$ cat src/rtl/ctrl_pkg.sv
// Shared types and constants for the filter-group sequencer.
// Imported by the top level and the testbench.
package ctrl_pkg;

  typedef enum logic [1:0] {
    IDLE = 2'd0,
    RUN  = 2'd1,
    DONE = 2'd2
  } grp_state_t;

  localparam logic MODE_CYCLIC  = 1'b0;
  localparam logic MODE_ONESHOT = 1'b1;

endpackage

$ cat src/rtl/ctrl_cnt_grp_seq_if.sv
// Control/status bundle between the DP_CTRL FSM and the group sequencer.
// master drives config and strobes; slave is the sequencer.
interface ctrl_cnt_grp_seq_if #(
  parameter int N_GRP  = 4,
  parameter int PASS_W = 8
);
  localparam int SEL_W = $clog2(N_GRP);
  localparam int CNT_W = $clog2(N_GRP + 1);

  logic              cnt_clear;
  logic              cnt_load;
  logic [CNT_W-1:0]  max_val;
  logic [PASS_W-1:0] max_pass;
  logic              mode;
  logic              valid_in;
  logic [SEL_W-1:0]  sel_mux;
  logic              remW;
  logic              last_grp;
  logic [PASS_W-1:0] pass_cnt;
  logic              busy;
  logic              done;
  logic              cfg_err;

  modport master (
    output cnt_clear, cnt_load, max_val,
    output max_pass, mode, valid_in,
    input  sel_mux, remW, last_grp,
    input  pass_cnt, busy, done, cfg_err
  );

  modport slave (
    input  cnt_clear, cnt_load, max_val,
    input  max_pass, mode, valid_in,
    output sel_mux, remW, last_grp,
    output pass_cnt, busy, done, cfg_err
  );

endinterface

$ cat src/rtl/ctrl_wrap_cnt.sv
// Up-counter that returns to BASE after reaching a runtime top value.
// wrap flags the enabled step taken at top; wrap_en=0 lets it count past.
module ctrl_wrap_cnt #(
  parameter int           W    = 4,
  parameter logic [W-1:0] BASE = '0
) (
  input  logic         clk,
  input  logic         rst_n,
  input  logic         clear,
  input  logic         load,
  input  logic         en,
  input  logic         wrap_en,
  input  logic [W-1:0] top,
  output logic [W-1:0] cnt,
  output logic         wrap
);

  assign wrap = en && (cnt >= top);

  always_ff @(posedge clk or negedge rst_n) begin
    if (!rst_n) begin
      cnt <= BASE;
    end else if (clear || load) begin
      cnt <= BASE;
    end else if (en) begin
      cnt <= (wrap && wrap_en) ? BASE : cnt + W'(1);
    end
  end

endmodule

$ cat src/rtl/ctrl_cnt_grp_seq.sv
// Filter-group sequencer: steps the AC2/AC3 mux select per valid strobe,
// counts passes, and reports remaining-groups, last-group and done status.
import ctrl_pkg::*;

module ctrl_cnt_grp_seq #(
  parameter int N_GRP  = 4,
  parameter int PASS_W = 8
) (
  input  logic               clk,
  input  logic               rst_n,
  ctrl_cnt_grp_seq_if.slave  bus
);

  localparam int SEL_W = $clog2(N_GRP);
  localparam int CNT_W = $clog2(N_GRP + 1);
  localparam logic [CNT_W-1:0] N_GRP_C = CNT_W'(N_GRP);

  grp_state_t        state;
  logic [CNT_W-1:0]  max_q;
  logic [CNT_W-1:0]  idx;
  logic [PASS_W-1:0] max_pass_q;
  logic [PASS_W-1:0] pass_cnt;
  logic [PASS_W-1:0] pass_top;
  logic              mode_q;
  logic              remw_q;
  logic              last_q;
  logic              done_q;
  logic              err_q;
  logic              grp_en;
  logic              grp_wrap;
  logic              pass_wrap;
  logic              clamp;
  logic              idx_ok;

  assign grp_en = (state == RUN) && bus.valid_in
               && !bus.cnt_clear && !bus.cnt_load;

  // max_pass of 0 gives top = all ones, i.e. a period of 2^PASS_W
  assign pass_top = max_pass_q - PASS_W'(1);

  assign clamp = (bus.max_val == '0)
              || (bus.max_val > N_GRP_C);

  ctrl_wrap_cnt #(
    .W    (CNT_W),
    .BASE (CNT_W'(1))
  ) u_grp (
    .clk     (clk),
    .rst_n   (rst_n),
    .clear   (bus.cnt_clear),
    .load    (bus.cnt_load),
    .en      (grp_en),
    .wrap_en (1'b1),
    .top     (max_q),
    .cnt     (idx),
    .wrap    (grp_wrap)
  );

  // one-shot runs count up to max_pass and hold there
  ctrl_wrap_cnt #(
    .W    (PASS_W),
    .BASE ('0)
  ) u_pass (
    .clk     (clk),
    .rst_n   (rst_n),
    .clear   (bus.cnt_clear),
    .load    (bus.cnt_load),
    .en      (grp_wrap),
    .wrap_en (mode_q == MODE_CYCLIC),
    .top     (pass_top),
    .cnt     (pass_cnt),
    .wrap    (pass_wrap)
  );

  always_ff @(posedge clk or negedge rst_n) begin
    if (!rst_n) begin
      state      <= IDLE;
      max_q      <= '0;
      max_pass_q <= '0;
      mode_q     <= MODE_CYCLIC;
      remw_q     <= 1'b1;
      last_q     <= 1'b0;
      done_q     <= 1'b0;
      err_q      <= 1'b0;
    end else if (bus.cnt_clear) begin
      state      <= IDLE;
      max_q      <= '0;
      max_pass_q <= '0;
      mode_q     <= MODE_CYCLIC;
      remw_q     <= 1'b1;
      last_q     <= 1'b0;
      done_q     <= 1'b0;
      err_q      <= 1'b0;
    end else if (bus.cnt_load) begin
      state      <= RUN;
      max_q      <= clamp ? N_GRP_C : bus.max_val;
      max_pass_q <= bus.max_pass;
      mode_q     <= bus.mode;
      remw_q     <= 1'b1;
      last_q     <= 1'b0;
      done_q     <= 1'b0;
      err_q      <= clamp;
    end else begin
      remw_q <= (idx != max_q);
      last_q <= grp_wrap;
      unique case (1'b1)
        (state == RUN): begin
          if (grp_wrap && pass_wrap
              && mode_q == MODE_ONESHOT) begin
            state  <= DONE;
            done_q <= 1'b1;
          end
        end
        default: ;
      endcase
    end
  end

  assign idx_ok = (idx != '0) && (idx <= N_GRP_C);

  assign bus.sel_mux  = idx_ok ? SEL_W'(idx - CNT_W'(1))
                               : '0;
  assign bus.remW     = remw_q;
  assign bus.last_grp = last_q;
  assign bus.pass_cnt = pass_cnt;
  assign bus.busy     = (state == RUN);
  assign bus.done     = done_q;
  assign bus.cfg_err  = err_q;

endmodule

$ cat src/flat_wrapper.sv
// flat-port wrapper written by rule: the top's interface ports become plain ports
module ctrl_cnt_grp_seq_flat 
#(
  parameter int N_GRP  = 4,
  parameter int PASS_W = 8
)
  (clk, rst_n, bus_cnt_clear, bus_cnt_load, bus_max_val, bus_max_pass, bus_mode, bus_valid_in, bus_sel_mux, bus_remW, bus_last_grp, bus_pass_cnt, bus_busy, bus_done, bus_cfg_err);
  ctrl_cnt_grp_seq_if #(.N_GRP(N_GRP), .PASS_W(PASS_W)) bus_i ();
  input  logic clk;
  input  logic rst_n;
  input wire logic [$bits(bus_i.cnt_clear)-1:0] bus_cnt_clear;
  input wire logic [$bits(bus_i.cnt_load)-1:0] bus_cnt_load;
  input wire logic [$bits(bus_i.max_val)-1:0] bus_max_val;
  input wire logic [$bits(bus_i.max_pass)-1:0] bus_max_pass;
  input wire logic [$bits(bus_i.mode)-1:0] bus_mode;
  input wire logic [$bits(bus_i.valid_in)-1:0] bus_valid_in;
  output wire logic [$bits(bus_i.sel_mux)-1:0] bus_sel_mux;
  output wire logic [$bits(bus_i.remW)-1:0] bus_remW;
  output wire logic [$bits(bus_i.last_grp)-1:0] bus_last_grp;
  output wire logic [$bits(bus_i.pass_cnt)-1:0] bus_pass_cnt;
  output wire logic [$bits(bus_i.busy)-1:0] bus_busy;
  output wire logic [$bits(bus_i.done)-1:0] bus_done;
  output wire logic [$bits(bus_i.cfg_err)-1:0] bus_cfg_err;
  assign bus_i.cnt_clear = bus_cnt_clear;
  assign bus_i.cnt_load = bus_cnt_load;
  assign bus_i.max_val = bus_max_val;
  assign bus_i.max_pass = bus_max_pass;
  assign bus_i.mode = bus_mode;
  assign bus_i.valid_in = bus_valid_in;
  assign bus_sel_mux = bus_i.sel_mux;
  assign bus_remW = bus_i.remW;
  assign bus_last_grp = bus_i.last_grp;
  assign bus_pass_cnt = bus_i.pass_cnt;
  assign bus_busy = bus_i.busy;
  assign bus_done = bus_i.done;
  assign bus_cfg_err = bus_i.cfg_err;
  ctrl_cnt_grp_seq #(.N_GRP(N_GRP), .PASS_W(PASS_W)) u_core (.clk(clk), .rst_n(rst_n), .bus(bus_i));
endmodule
$ cat config.mk
export PLATFORM = asap7
export DESIGN_NAME = ctrl_cnt_grp_seq_flat
export DESIGN_NICKNAME = d
export VERILOG_FILES = /design/src/rtl/ctrl_pkg.sv /design/src/rtl/ctrl_cnt_grp_seq_if.sv /design/src/rtl/ctrl_wrap_cnt.sv /design/src/rtl/ctrl_cnt_grp_seq.sv /design/src/flat_wrapper.sv
export SDC_FILE = /design/constraint.sdc
export NUM_CORES = 1
export LEC_CHECK = 0
export BUFFER_PORTS_ARGS = -buffer_cell BUFx2_ASAP7_75t_R
export CORE_MARGIN = 1
export CORE_UTILIZATION = 30
export CORNER = BC
export DETAILED_ROUTE_END_ITERATION = 10
export GPL_TIMING_DRIVEN = 1
export PLACE_DENSITY_LB_ADDON = 0.3
export RECOVER_POWER = 100
export SYNTH_ARGS = -nofsm -noshare
export SYNTH_HDL_FRONTEND = slang
export SYNTH_SLANG_ARGS = --single-unit
$ cat constraint.sdc
# times in ps, capacitances in fF
create_clock -name clk -period 200 [get_ports clk]
set_input_delay 10 -clock clk [delete_from_list [all_inputs] [get_ports clk]]
set_output_delay 10 -clock clk [all_outputs]
set_load 5 [all_outputs]
==> metrics.txt, run 1 <==
status complete, but fails checks; failing checks negative setup slack; Inst Count DP 358; drt drc 0; Vias 2191; share of cells above drive strength 1 49.8%; core area 90.3 um^2; Slew headroom 74.0%; crit path max fanout 8; vias per cell 5.58; critical path's slowest cell DFFASRHQNx1; clk buf depth 2; most frequent cells in the layout BUFx2, BUFx3, INVx1, DFFASRHQNx1, TIEHIx1; Setup WS pre-CTS -31.7 ps; leading cell type in the layout, fill and taps excluded BUFx2; most used cell, CP OA211x2; Post-Syn Area 27.6 um^2; setup TNS -262 ps; Starting DRT DRC Count 31; CTS tree done; final non-filler cell total 393; number of global-route vias before repair 2055; CP top delay family compound AO/OA/AOI/OAI gates; Post-Route WL 518 um; Synth Area per Inst 0.138 um^2; later-pin clock latency in the skew report 38 ps; Die ar. 134 um^2; Initial Util 30.5%; H-tree levels 1; post-CTS sizing 0; RSZ-0062 raised after global routing yes; Tmin final 230 ps; port bufs 31; clock-pin slew on the worst setup and hold paths 35 ps; final worst setup slack -30.1 ps; Post-synth ARST share 100%; Hold WC Path Type in2reg; crit path launch type flip-flop; ys flop type DFFASRHQNx1; Die Wd 11.6 um; Yosys cell types 39; HPWL after DPL 406 um; DR WL/cell 1.32 um; Die Span Y 11.6 um; Bufs and invs on worst path 0; post-synthesis xor/xnor area fraction 5.87%; skew final 3.70 ps; RePlAce Congestion 0.515; Clk Tree Root Cell BUFx2; Tot Pwr 0.391 mW; Hold EP u_core.max_q[0]$_DFFE_PN0P_; R2R cell count 7; Synth Instances 200; reg2reg setup slack -30 ps; adder-cell share of the synthesized area 0%; ANT nets after route 0; maximum vdd drop 4.08 mV; leak pwr 22.3 nW; CTS Buf Count 3; Reg2Reg Launch Point u_core.max_pass_q[2]$_DFFE_PN0P_; Synth Warn # 1; crit path capture type flip-flop; num rows 35; hold_ws 2.16 ps; post-synthesis simple-gate area fraction 23.1%; GRT Overall Usage 4.84%; first-pass GRT wire length 874 um; pin count of the biggest net entering global routing 27; fmax 4350 MHz; Max Cap Viol 0; HP Start bus_max_val[2]; Worst path max stage delay 61 ps; post-synthesis compound-gate area fraction 24.2%; Ports 32; pwr dens 10200 nW/um^2; worst path arrival time 268 ps; sequential fraction of the synthesis area 38.5%; Sink Count 28; Final Hold Fails 0; number of diodes 0; crit path cell chain AND5x2, AND3x4, OA21x2, OA211x2, AOI21x1, OA211x2, AO21x2; Worst EP required 238 ps; Final setup viols 10; Least-Margin Pin Slew 83.3 ps; largest family of logic cells by synthesized area compound AO/OA/AOI/OAI gates; Critical R2R Capture u_core.u_pass.cnt[6]$_DFFE_PN0P_; final period utilization 115%; drt pass-1 iters 4; fin. max-slew vios 0; Hold Crit Depth 4; critical path class reg2reg; # nets final 341; #FFs+latches synth 28; Area Growth Syn to Fin 38.5%; gr ovfl total 0
[worst reg2reg max path: stages (launching register included)]
cell and delay (ps):
DFFASRHQNx1 61, AND5x2 34, AND3x4 24, OA21x2 17, OA211x2 21, AOI21x1 18, OA211x2 37, AO21x2 18
[layer usage]
layer	track usage (%)	vias to the layer above	wire length (um)
M1	-	905	-
M2	11.5	1171	231
M3	9.39	93	230
M4	1.10	22	34
M5	1.63	0	22
M6	0	0	0
M7	0	-	0
[repair_timing]
item                                    in CTS  in global routing
hold endpoints to repair                    42                  0
setup buffers                                0                  3
pin swaps                                    5                  5
endpoints found under the setup margin      10                 11
hold buffers                                28                  0
[area by class of cell]
cell class,instances,area [um^2]
Clock buffer,4,0.394
Fill cell,488,52.1
Inverter,30,1.36
Multi-Input combinational cell,133,14.7
Sequential cell,28,10.6
Tap cell,70,2.04
Tie cell,28,1.22
Timing Repair Buffer,100,7.87
[kinds of logic (layout without fill, tap and decap cells)]
family	Yosys count	in the layout
flops	28	28
simple gates	66	66
compound gates	57	57
other cells	1	28
buf+inv	38	134
xor+xnor	10	10
[how the worst max path moves through the flow]
stage                                                 from                               end  cells after the start
final                     u_core.max_pass_q[2]$_DFFE_PN0P_  u_core.u_pass.cnt[6]$_DFFE_PN0P_                      7
after detailed placement  u_core.max_pass_q[2]$_DFFE_PN0P_  u_core.u_pass.cnt[7]$_DFFE_PN0P_                      7
after global placement    u_core.max_pass_q[2]$_DFFE_PN0P_  u_core.u_pass.cnt[7]$_DFFE_PN0P_                      7
after CTS                 u_core.max_pass_q[2]$_DFFE_PN0P_  u_core.u_pass.cnt[7]$_DFFE_PN0P_                      7
after floorplan           u_core.max_pass_q[4]$_DFFE_PN0P_  u_core.u_pass.cnt[7]$_DFFE_PN0P_                      7
after global routing      u_core.max_pass_q[2]$_DFFE_PN0P_  u_core.u_pass.cnt[7]$_DFFE_PN0P_                      8
[where the power goes]
part / switching (mW) / internal [mW]
clock: 0.0635 / 0.0433
sequential: 0.00888 / 0.144
combinational: 0.0598 / 0.0712
total: 0.132 / 0.259
[flip-flops by register name, indices dropped and copies added, names as in the netlist]
signal / flops
u_core.max_pass_q: 8
u_core.bus.remW: 1
u_core.bus.done: 1
u_core.u_pass.cnt: 8
u_core.u_grp.cnt: 3
u_core.state: 1
u_core.bus.cfg_err: 1
u_core.bus.last_grp: 1
u_core.max_q: 3
u_core.mode_q: 1
[synthesized netlist by cell type (all sizes together) (2+ instances only)]
cell	count	share of area, %
BUF	8	3.2
AO221	6	3.3
INV	30	4.9
OA21	5	1.9
NAND2	15	4.8
AO21	16	5.3
XOR2	3	1.7
AOI21	3	1.3
OR3	9	2.9
OA211	16	6.8
AND4	3	1.1
XNOR2	7	4.1
AND2	11	3.7
AND3	9	3.3
OR2	2	0.95
AO22	5	2.4
NOR2	14	4.4
DFFASRHQN	28	38
[metrics by stage]
step | instance area, um^2 | utilization [%]
finish | 38.2 | 42.3
detailed placement | 35.5 | 39.3
CTS | 37.9 | 42.0
global route | 38.2 | 42.3
global placement | 35.5 | 39.3
floorplan | 28.8 | -
No activity file was read; power rests on OpenSTA's default activity.
==> run 2: changes to the inputs <==
--- a/config.mk
+++ b/config.mk
@@ -9,8 +9,11 @@
 export CORE_MARGIN = 1
 export CORE_UTILIZATION = 30
 export CORNER = BC
+export CTS_BUF_LIST = BUFx8_ASAP7_75t_R
+export CTS_CLUSTER_DIAMETER = 10
 export DETAILED_ROUTE_END_ITERATION = 10
 export GPL_TIMING_DRIVEN = 1
+export MAX_ROUTING_LAYER = M5
 export PLACE_DENSITY_LB_ADDON = 0.3
 export RECOVER_POWER = 100
 export SYNTH_ARGS = -nofsm -noshare
==> run 2 against run 1 <==
The run ends with negative hold slack, negative setup slack unresolved; non-clock buffer count fell by 14; register-to-register slack improved by 2 ps; maximum frequency rose by 0.69%; clock power rose by 47%; critical path type unchanged; clock-buffer cell count did not move; final cell count fell by 3.6%; sequential cell count did not move; highest routed layer unchanged; combinational power fell by 5%.
==> metrics.txt, run 2 (synthesis results as in run 1) <==
Critical path destination u_core.u_pass.cnt[7]$_DFFE_PN0P_; worst path arrival time 260 ps (-7 ps); Final Hold Fails 1 (+1); drt pass-1 iters 3 (-1); Max Cap Viol 0 (unchanged); crit path max fanout 8 (unchanged); leak pwr 21.6 nW (-3.3%); Slew headroom 71.0% (-2.9 points); first-pass GRT wire length 862 um (-1.4%); maximum vdd drop 4.27 mV (+4.7%); failing checks negative hold slack, negative setup slack; Starting DRT DRC Count 39 (+26%); Int Pwr 0.303 mW (+17%); vias per cell 5.59 (+0.33%); Final setup viols 10 (unchanged); HPWL after DPL 416 um (+2.4%); Critical R2R Capture u_core.u_pass.cnt[7]$_DFFE_PN0P_; Reg2Reg Launch Point u_core.max_pass_q[2]$_DFFE_PN0P_; Initial Util 30.5% (unchanged); Post-Route WL 515 um (-0.58%); # nets final 327 (-4.1%); share of cells above drive strength 1 47.6% (-2.3 points); CTS tree done; Vias 2120 (-3.2%); Clk network pwr share 36.0% (+8.7 points); Setup crit start u_core.max_pass_q[2]$_DFFE_PN0P_; clk buf depth 2 (unchanged); hold_ws -0.0302 ps (-2.19 ps); Die Wd 11.6 um (unchanged); later-pin clock latency in the skew report 36 ps (-2 ps); Inst Count DP 358 (unchanged); fin. max-slew vios 0 (unchanged); Largest regs u_core.max_pass_q x8, u_core.u_pass.cnt x8; Tmin final 228 ps (-1.58 ps); Top Usage Layer GRT M2; R2R cell count 7 (unchanged); final worst setup slack -28.5 ps (+1.58 ps); status complete, but fails checks; crit path capture type flip-flop; clock-pin slew on the worst setup and hold paths 15 ps (-19 ps); Sw Share 30.6% (-3.2 points); gr ovfl total 0 (unchanged); CP top delay family compound AO/OA/AOI/OAI gates; critical path's slowest cell DFFASRHQNx1; Clk Tree Root Cell BUFx8; Hold WC Path Type in2async; Sink Count 28 (unchanged); H-tree levels 1 (unchanged); final period utilization 114% (-0.79 points); Worst EP required 232 ps (-6 ps); Comb pwr share 28.7% (-4.8 points); final non-filler cell total 379 (-3.6%); Reg power frac 35.3% (-3.9 points); Least-Margin Pin Slew 92.7 ps (+9.39 ps); core area 90.3 um^2 (unchanged); leading cell type in the layout, fill and taps excluded BUFx2; Multi-input gate area 14.7 um^2 (unchanged); GR M3 Demand/Resource 9.43% (+0.046 points); DR WL/cell 1.36 um (+3.1%); RSZ-0062 raised after global routing yes; drt drc 0 (unchanged); post-CTS sizing 0 (unchanged); CTS Buf Count 3 (unchanged); pin count of the biggest net entering global routing 29 (+7.4%); number of fill cells 486 (-0.41%); ANT nets after route 0 (unchanged); final core utilization 41.3% (-0.98 points); M4 Track Usage GR 0.743% (-0.36 points); Area Growth Syn to Fin 35.3%; Die Span Y 11.6 um (unchanged); Ports 32 (unchanged); net load switching power 0.134 mW (+1.1%); reg2reg setup slack -28 ps (+2 ps); num rows 35 (unchanged); Levels on crit path 7 (unchanged); Worst path max stage delay 56 ps (-6 ps); crit path cell chain BUFx3, AND4x1, XNOR2x2, AOI221x1, AO221x2, AO33x2, AO21x2; critical path class reg2reg; GRT Overall Usage 6.16% (+1.3 points); fmax 4380 MHz (+0.69%); register area 10.6 um^2 (unchanged); number of diodes 0 (unchanged); port bufs 31 (unchanged); most frequent cells in the layout BUFx2, INVx1, BUFx3, DFFASRHQNx1, TIEHIx1; number of global-route vias before repair 2001 (-2.6%); Bufs and invs on worst path 1 (+1); RePlAce Congestion 0.575 (+12%); crit path launch type flip-flop; skew final 2.42 ps (-1.27 ps); M2 GRT Util 11.4% (-0.11 points); Die ar. 134 um^2 (unchanged); pwr dens 11700 nW/um^2 (+14%)
[run 2: metrics by stage]
stage	hold WS (ps)	total power, mW	cell area [um^2]	setup TNS, ps	setup slack (ps)
4_1_cts	1.53	0.438	37.2	-256	-28.9
2_1_floorplan	-15.8	0.245	28.8	-157	-21.3
3_3_place_gp	28.5	0.275	35.5	-263	-29.7
5_1_grt	3.89	0.450	37.3	-288	-32.9
6_report	-0.0302	0.436	37.3	-244	-28.5
3_5_place_dp	29.3	0.275	35.5	-279	-31.9
[run 2: power groups by stage]
stage | logic, mW | clock network [mW] | registers [mW]
after floorplan | 0.0870 | 0 | 0.158
after global placement | 0.117 | 0 | 0.158
after global routing | 0.131 | 0.164 | 0.155
final | 0.125 | 0.157 | 0.154
after detailed placement | 0.117 | 0 | 0.158
after CTS | 0.124 | 0.160 | 0.154
[run 2: worst min path at each step]
stage,startpoint,end,slack (ps),depth (start not counted)
floorplan,rst_n,u_core.bus.remW$_DFF_PN1_,-16,0
global placement,rst_n,u_core.u_grp.cnt[2]$_DFFE_PN0P_,29,1
detailed placement,rst_n,u_core.state[0]$_DFFE_PN0P_,29,1
CTS,rst_n,u_core.state[0]$_DFFE_PN0P_,2,2
global route,bus_max_pass[2],u_core.max_pass_q[2]$_DFFE_PN0P_,4,3
finish,rst_n,u_core.state[0]$_DFFE_PN0P_,-0.03,2
[run 2: what timing repair did]
action / 4_1_cts / 5_1_grt
endpoints found under the setup margin: 10 / 10
pin swaps: 4 / 7
hold endpoints to repair: 40 / 0
hold buffers: 14 / 0
setup buffers: 0 / 3
[run 2: worst reg2reg max path, stage delays in order, from the launching register on]
cell and delay [ps]:
DFFASRHQNx1 56, BUFx3 20, AND4x1 26, XNOR2x2 23
AOI221x1 15, AO221x2 36, AO33x2 32, AO21x2 17
[run 2: final cells by class]
type                       instances  share of cell area (%)
inverter                          30                    3.64
timing repair buffer              86                    17.9
clock buffer                       4                    1.88
tie                               28                    3.28
sequential                        28                    28.5
multi-input combinational        133                    39.4
tap                               70                    5.47
[run 2: per-layer routing]
layer | wire length (um) | share of wire (%)
M2 | 236 | 46
M3 | 237 | 46
M4 | 20 | 3.9
M5 | 21 | 4.1
M6 | 0 | 0
M7 | 0 | 0
==> run 3: changes to the inputs <==
--- a/config.mk
+++ b/config.mk
@@ -18,4 +18,6 @@
 export RECOVER_POWER = 100
 export SYNTH_ARGS = -nofsm -noshare
 export SYNTH_HDL_FRONTEND = slang
+export SYNTH_HIERARCHICAL = 1
+export SYNTH_MINIMUM_KEEP_SIZE = 0
 export SYNTH_SLANG_ARGS = --single-unit
==> run 3 against run 2 <==
The flow finishes with violations (negative setup slack); critical path depth grew 3; cell area down 2.5%; non-clock buffer count down 4; sequential cell count stayed put; area after synthesis fell by 4.1%; sequential share of layout area rose by 0.72 points; die area fell by 3.4%; register-to-register slack lost 56 ps; clock power hardly changed; utilization is 1.1 points higher; largest power group is now combinational cells.
==> metrics.txt, run 3 <==
status complete, but fails checks; failing checks negative setup slack; Commonest cells post-synth INVx1, DFFASRHQNx1, AND3x1; crit path launch type flip-flop; crit path capture type flip-flop; most used cell, CP AND4x2; Initial Util 30.8% (+0.30 points); #FFs+latches synth 28 (unchanged); CP top delay family simple AND/OR/NAND/NOR gates; Post-Route WL 491 um (-4.7%); port bufs 31 (unchanged); Synth Warn # 35 (+34); first-pass GRT wire length 844 um (-2.1%); Yosys cell types 32 (-18%); Worst EP required 223 ps (-9 ps); leading cell type in the layout, fill and taps excluded BUFx2; vias per cell 5.60 (about the same); Area Growth Syn to Fin 37.6%; hold_ws 4.98 ps (+5.01 ps); top cells by area, synth DFFASRHQNx1, XNOR2x2, OA211x2; number of global-route vias before repair 1977 (-1.2%); fin area 36.4 um^2 (-2.5%); core area 85.8 um^2 (-5.1%); Critical path destination u_core/u_pass/cnt[3]$_DFFE_PN0P_; area post-placement 34.8 um^2 (-2.1%); ANT nets after route 0 (unchanged); M2 wire length 215 um (-8.9%); Die Wd 11.4 um (-1.7%); Setup crit start u_core/max_pass_q[0]$_DFFE_PN0P_; skew final 1.50 ps (-0.918 ps); M4 wire len 27 um (+35%); Post-Syn Area 26.4 um^2 (-4.1%); maximum vdd drop 4.49 mV (+5.0%); fmax 3520 MHz (-20%); clk buf depth 2 (unchanged); Yosys top cell area share 40.2% (+1.7 points); Vias 2065 (-2.6%); CTS Buf Count 3 (unchanged); later-pin clock latency in the skew report 35 ps (about the same); drt pass-1 iters 3 (unchanged); RePlAce Congestion 0.595 (+3.5%); HPWL after DPL 393 um (-5.4%); M3 wire len 226 um (-4.6%); DR WL/cell 1.33 um (-2.1%); gr ovfl total 0 (unchanged); # nets final 319 (-2.4%); Synth Instances 193 (-3.5%); setup TNS -709 ps (-466 ps); ys flop type DFFASRHQNx1; Worst path max stage delay 43 ps (-13 ps); Bufs and invs on worst path 1 (unchanged); pwr dens 13100 nW/um^2 (+12%); CTS tree done; GRT Overall Usage 6.51% (+0.35 points); sequential fraction of the synthesis area 40.2% (+1.7 points); most frequent cells in the layout BUFx2, INVx1, TIEHIx1, DFFASRHQNx1, BUFx3; Synth area leader DFFASRHQNx1; Final setup viols 10 (unchanged); H-tree levels 1 (unchanged); Final Hold Fails 0 (-1); num rows 34 (-2.9%); Critical R2R Capture u_core/u_pass/cnt[3]$_DFFE_PN0P_; Reg2Reg Launch Point u_core/max_pass_q[0]$_DFFE_PN0P_; most common cell in the netlist INVx1; number of diodes 0 (unchanged); Tmin final 284 ps (+55.6 ps); Slew headroom 59.4% (-12 points); crit path max fanout 9 (+1); reg2reg setup slack -84 ps (-56 ps); Levels on crit path 10 (+3); pin count of the biggest net entering global routing 29 (unchanged); Die Span Y 11.4 um (-1.7%); Sink Count 28 (unchanged); Clk Tree Root Cell BUFx8; Post-synth ARST share 100% (unchanged); Tot Pwr 0.478 mW (+9.6%); critical path class reg2reg; crit path cell chain AND4x2, AND4x2, XNOR2x1, XOR2x2, OA211x2, AO21x1, AOI221x1, BUFx6f, AND5x1, AO21x2; Die ar. 130 um^2 (-3.4%); final worst setup slack -84.1 ps (-55.6 ps); drt drc 0 (unchanged); worst path arrival time 307 ps (+47 ps); fin. max-slew vios 0 (unchanged); critical path's slowest cell DFFASRHQNx1; Hold WC Path Type in2reg; R2R cell count 10 (+3); Largest regs u_core/max_pass_q x8, u_core/u_pass/cnt x8; Ports 32 (unchanged); clock-pin slew on the worst setup and hold paths 14 ps (about the same); leak pwr 20.8 nW (-3.4%); Starting DRT DRC Count 58 (+49%); Max Cap Viol 0 (unchanged); Setup WS pre-CTS -82.0 ps (-50.1 ps); share of cells above drive strength 1 50.2% (+2.6 points); RSZ-0062 raised after global routing yes; Synth Area per Inst 0.137 um^2 (-0.65%); final period utilization 142% (+28 points); Least-Margin Pin Slew 130 ps (+37.1 ps)
==> run 3: cell types whose count changed in the layout (fill, tap and decap cells not counted), moves of 3 or more <==
cell | previous run | this run
NAND2x1 | 15 | 9
XNOR2x2 | 6 | 12
NOR2x1 | 14 | 9
AND2x2 | 10 | 7
AO22x1 | 4 | 0
AO221x1 | 4 | 1
AND4x1 | 3 | 0
AND3x1 | 8 | 17
OAI22x1 | 0 | 3
OA21x2 | 5 | 12
BUFx3 | 28 | 23
==> run 3: tightest hold or removal path, stage by stage <==
cell and delay, ps:
BUFx2 11, NOR2x1 7, BUFx3 13, OA21x2 11
==> run 3: repair_timing <==
item,CTS,global route
hold buffers,13,1
pin swaps,0,2
setup endpoints to repair,10,10
gates cloned,0,0
resized for setup,0,0
setup buffers,0,2
hold endpoints to repair,38,2
==> run 3: worst min-delay path by stage <==
| stage | start | to | slack [ps] | depth (start not counted) |
|---|---|---|---|---|
| 6_report | bus_cnt_load | u_core/state[1]$_DFFE_PN0P_ | 5 | 4 |
| 5_1_grt | bus_max_pass[6] | u_core/max_pass_q[6]$_DFFE_PN0P_ | 4 | 3 |
| 3_3_place_gp | rst_n | u_core/max_pass_q[0]$_DFFE_PN0P_ | 28 | 1 |
| 4_1_cts | rst_n | u_core/max_pass_q[0]$_DFFE_PN0P_ | 0.3 | 2 |
| 2_1_floorplan | rst_n | u_core/bus.remW$_DFF_PN1_ | -16 | 0 |
| 3_5_place_dp | rst_n | u_core/max_pass_q[0]$_DFFE_PN0P_ | 28 | 1 |
==> run 3: layer usage <==
layer  vias up  part of all wire, %  track usage, %
M3          97                   46            9.60
M1         841                    -               -
M6           0                    0               -
M7           -                    0               -
M4          22                  5.5           0.862
M2        1105                   44            12.1
M5           0                  4.1            1.92
==> run 3: cell families after synthesis <==
group / share of synthesized area [%]
and+or+nand+nor: 19.8
other: 0.496
AOI/OAI and AO/OA: 21.2
xor gates and xnor gates: 10.4
buffers and inverters: 7.00
DFF: 40.2
adders and majority gates: 0.993
==> run 3: stage by stage <==
stage | cells | utilization [%]
detailed placement | 350 | 40.5
floorplan | 220 | -
global placement | 350 | 40.5
global route | 369 | 42.4
finish | 369 | 42.4
CTS | 367 | 42.5
==> run 3: layout make-up <==
cell class / instances / area, um^2
inverter: 31 / 1.37
timing repair buffer: 82 / 6.39
tie: 30 / 1.31
sequential: 28 / 10.6
tap: 68 / 1.98
multi-input combinational: 126 / 14.0
fill: 467 / 49.4
clock buffer: 4 / 0.700
==> run 3: power by group <==
group / internal, mW / total (mW) / switching, mW / leakage [nW]
Clock: 0.0907 / 0.154 / 0.0632 / 0.609
Combinational: 0.0946 / 0.168 / 0.0735 / 17.2
Sequential: 0.149 / 0.156 / 0.00683 / 2.98
Total: 0.334 / 0.478 / 0.144 / 20.8
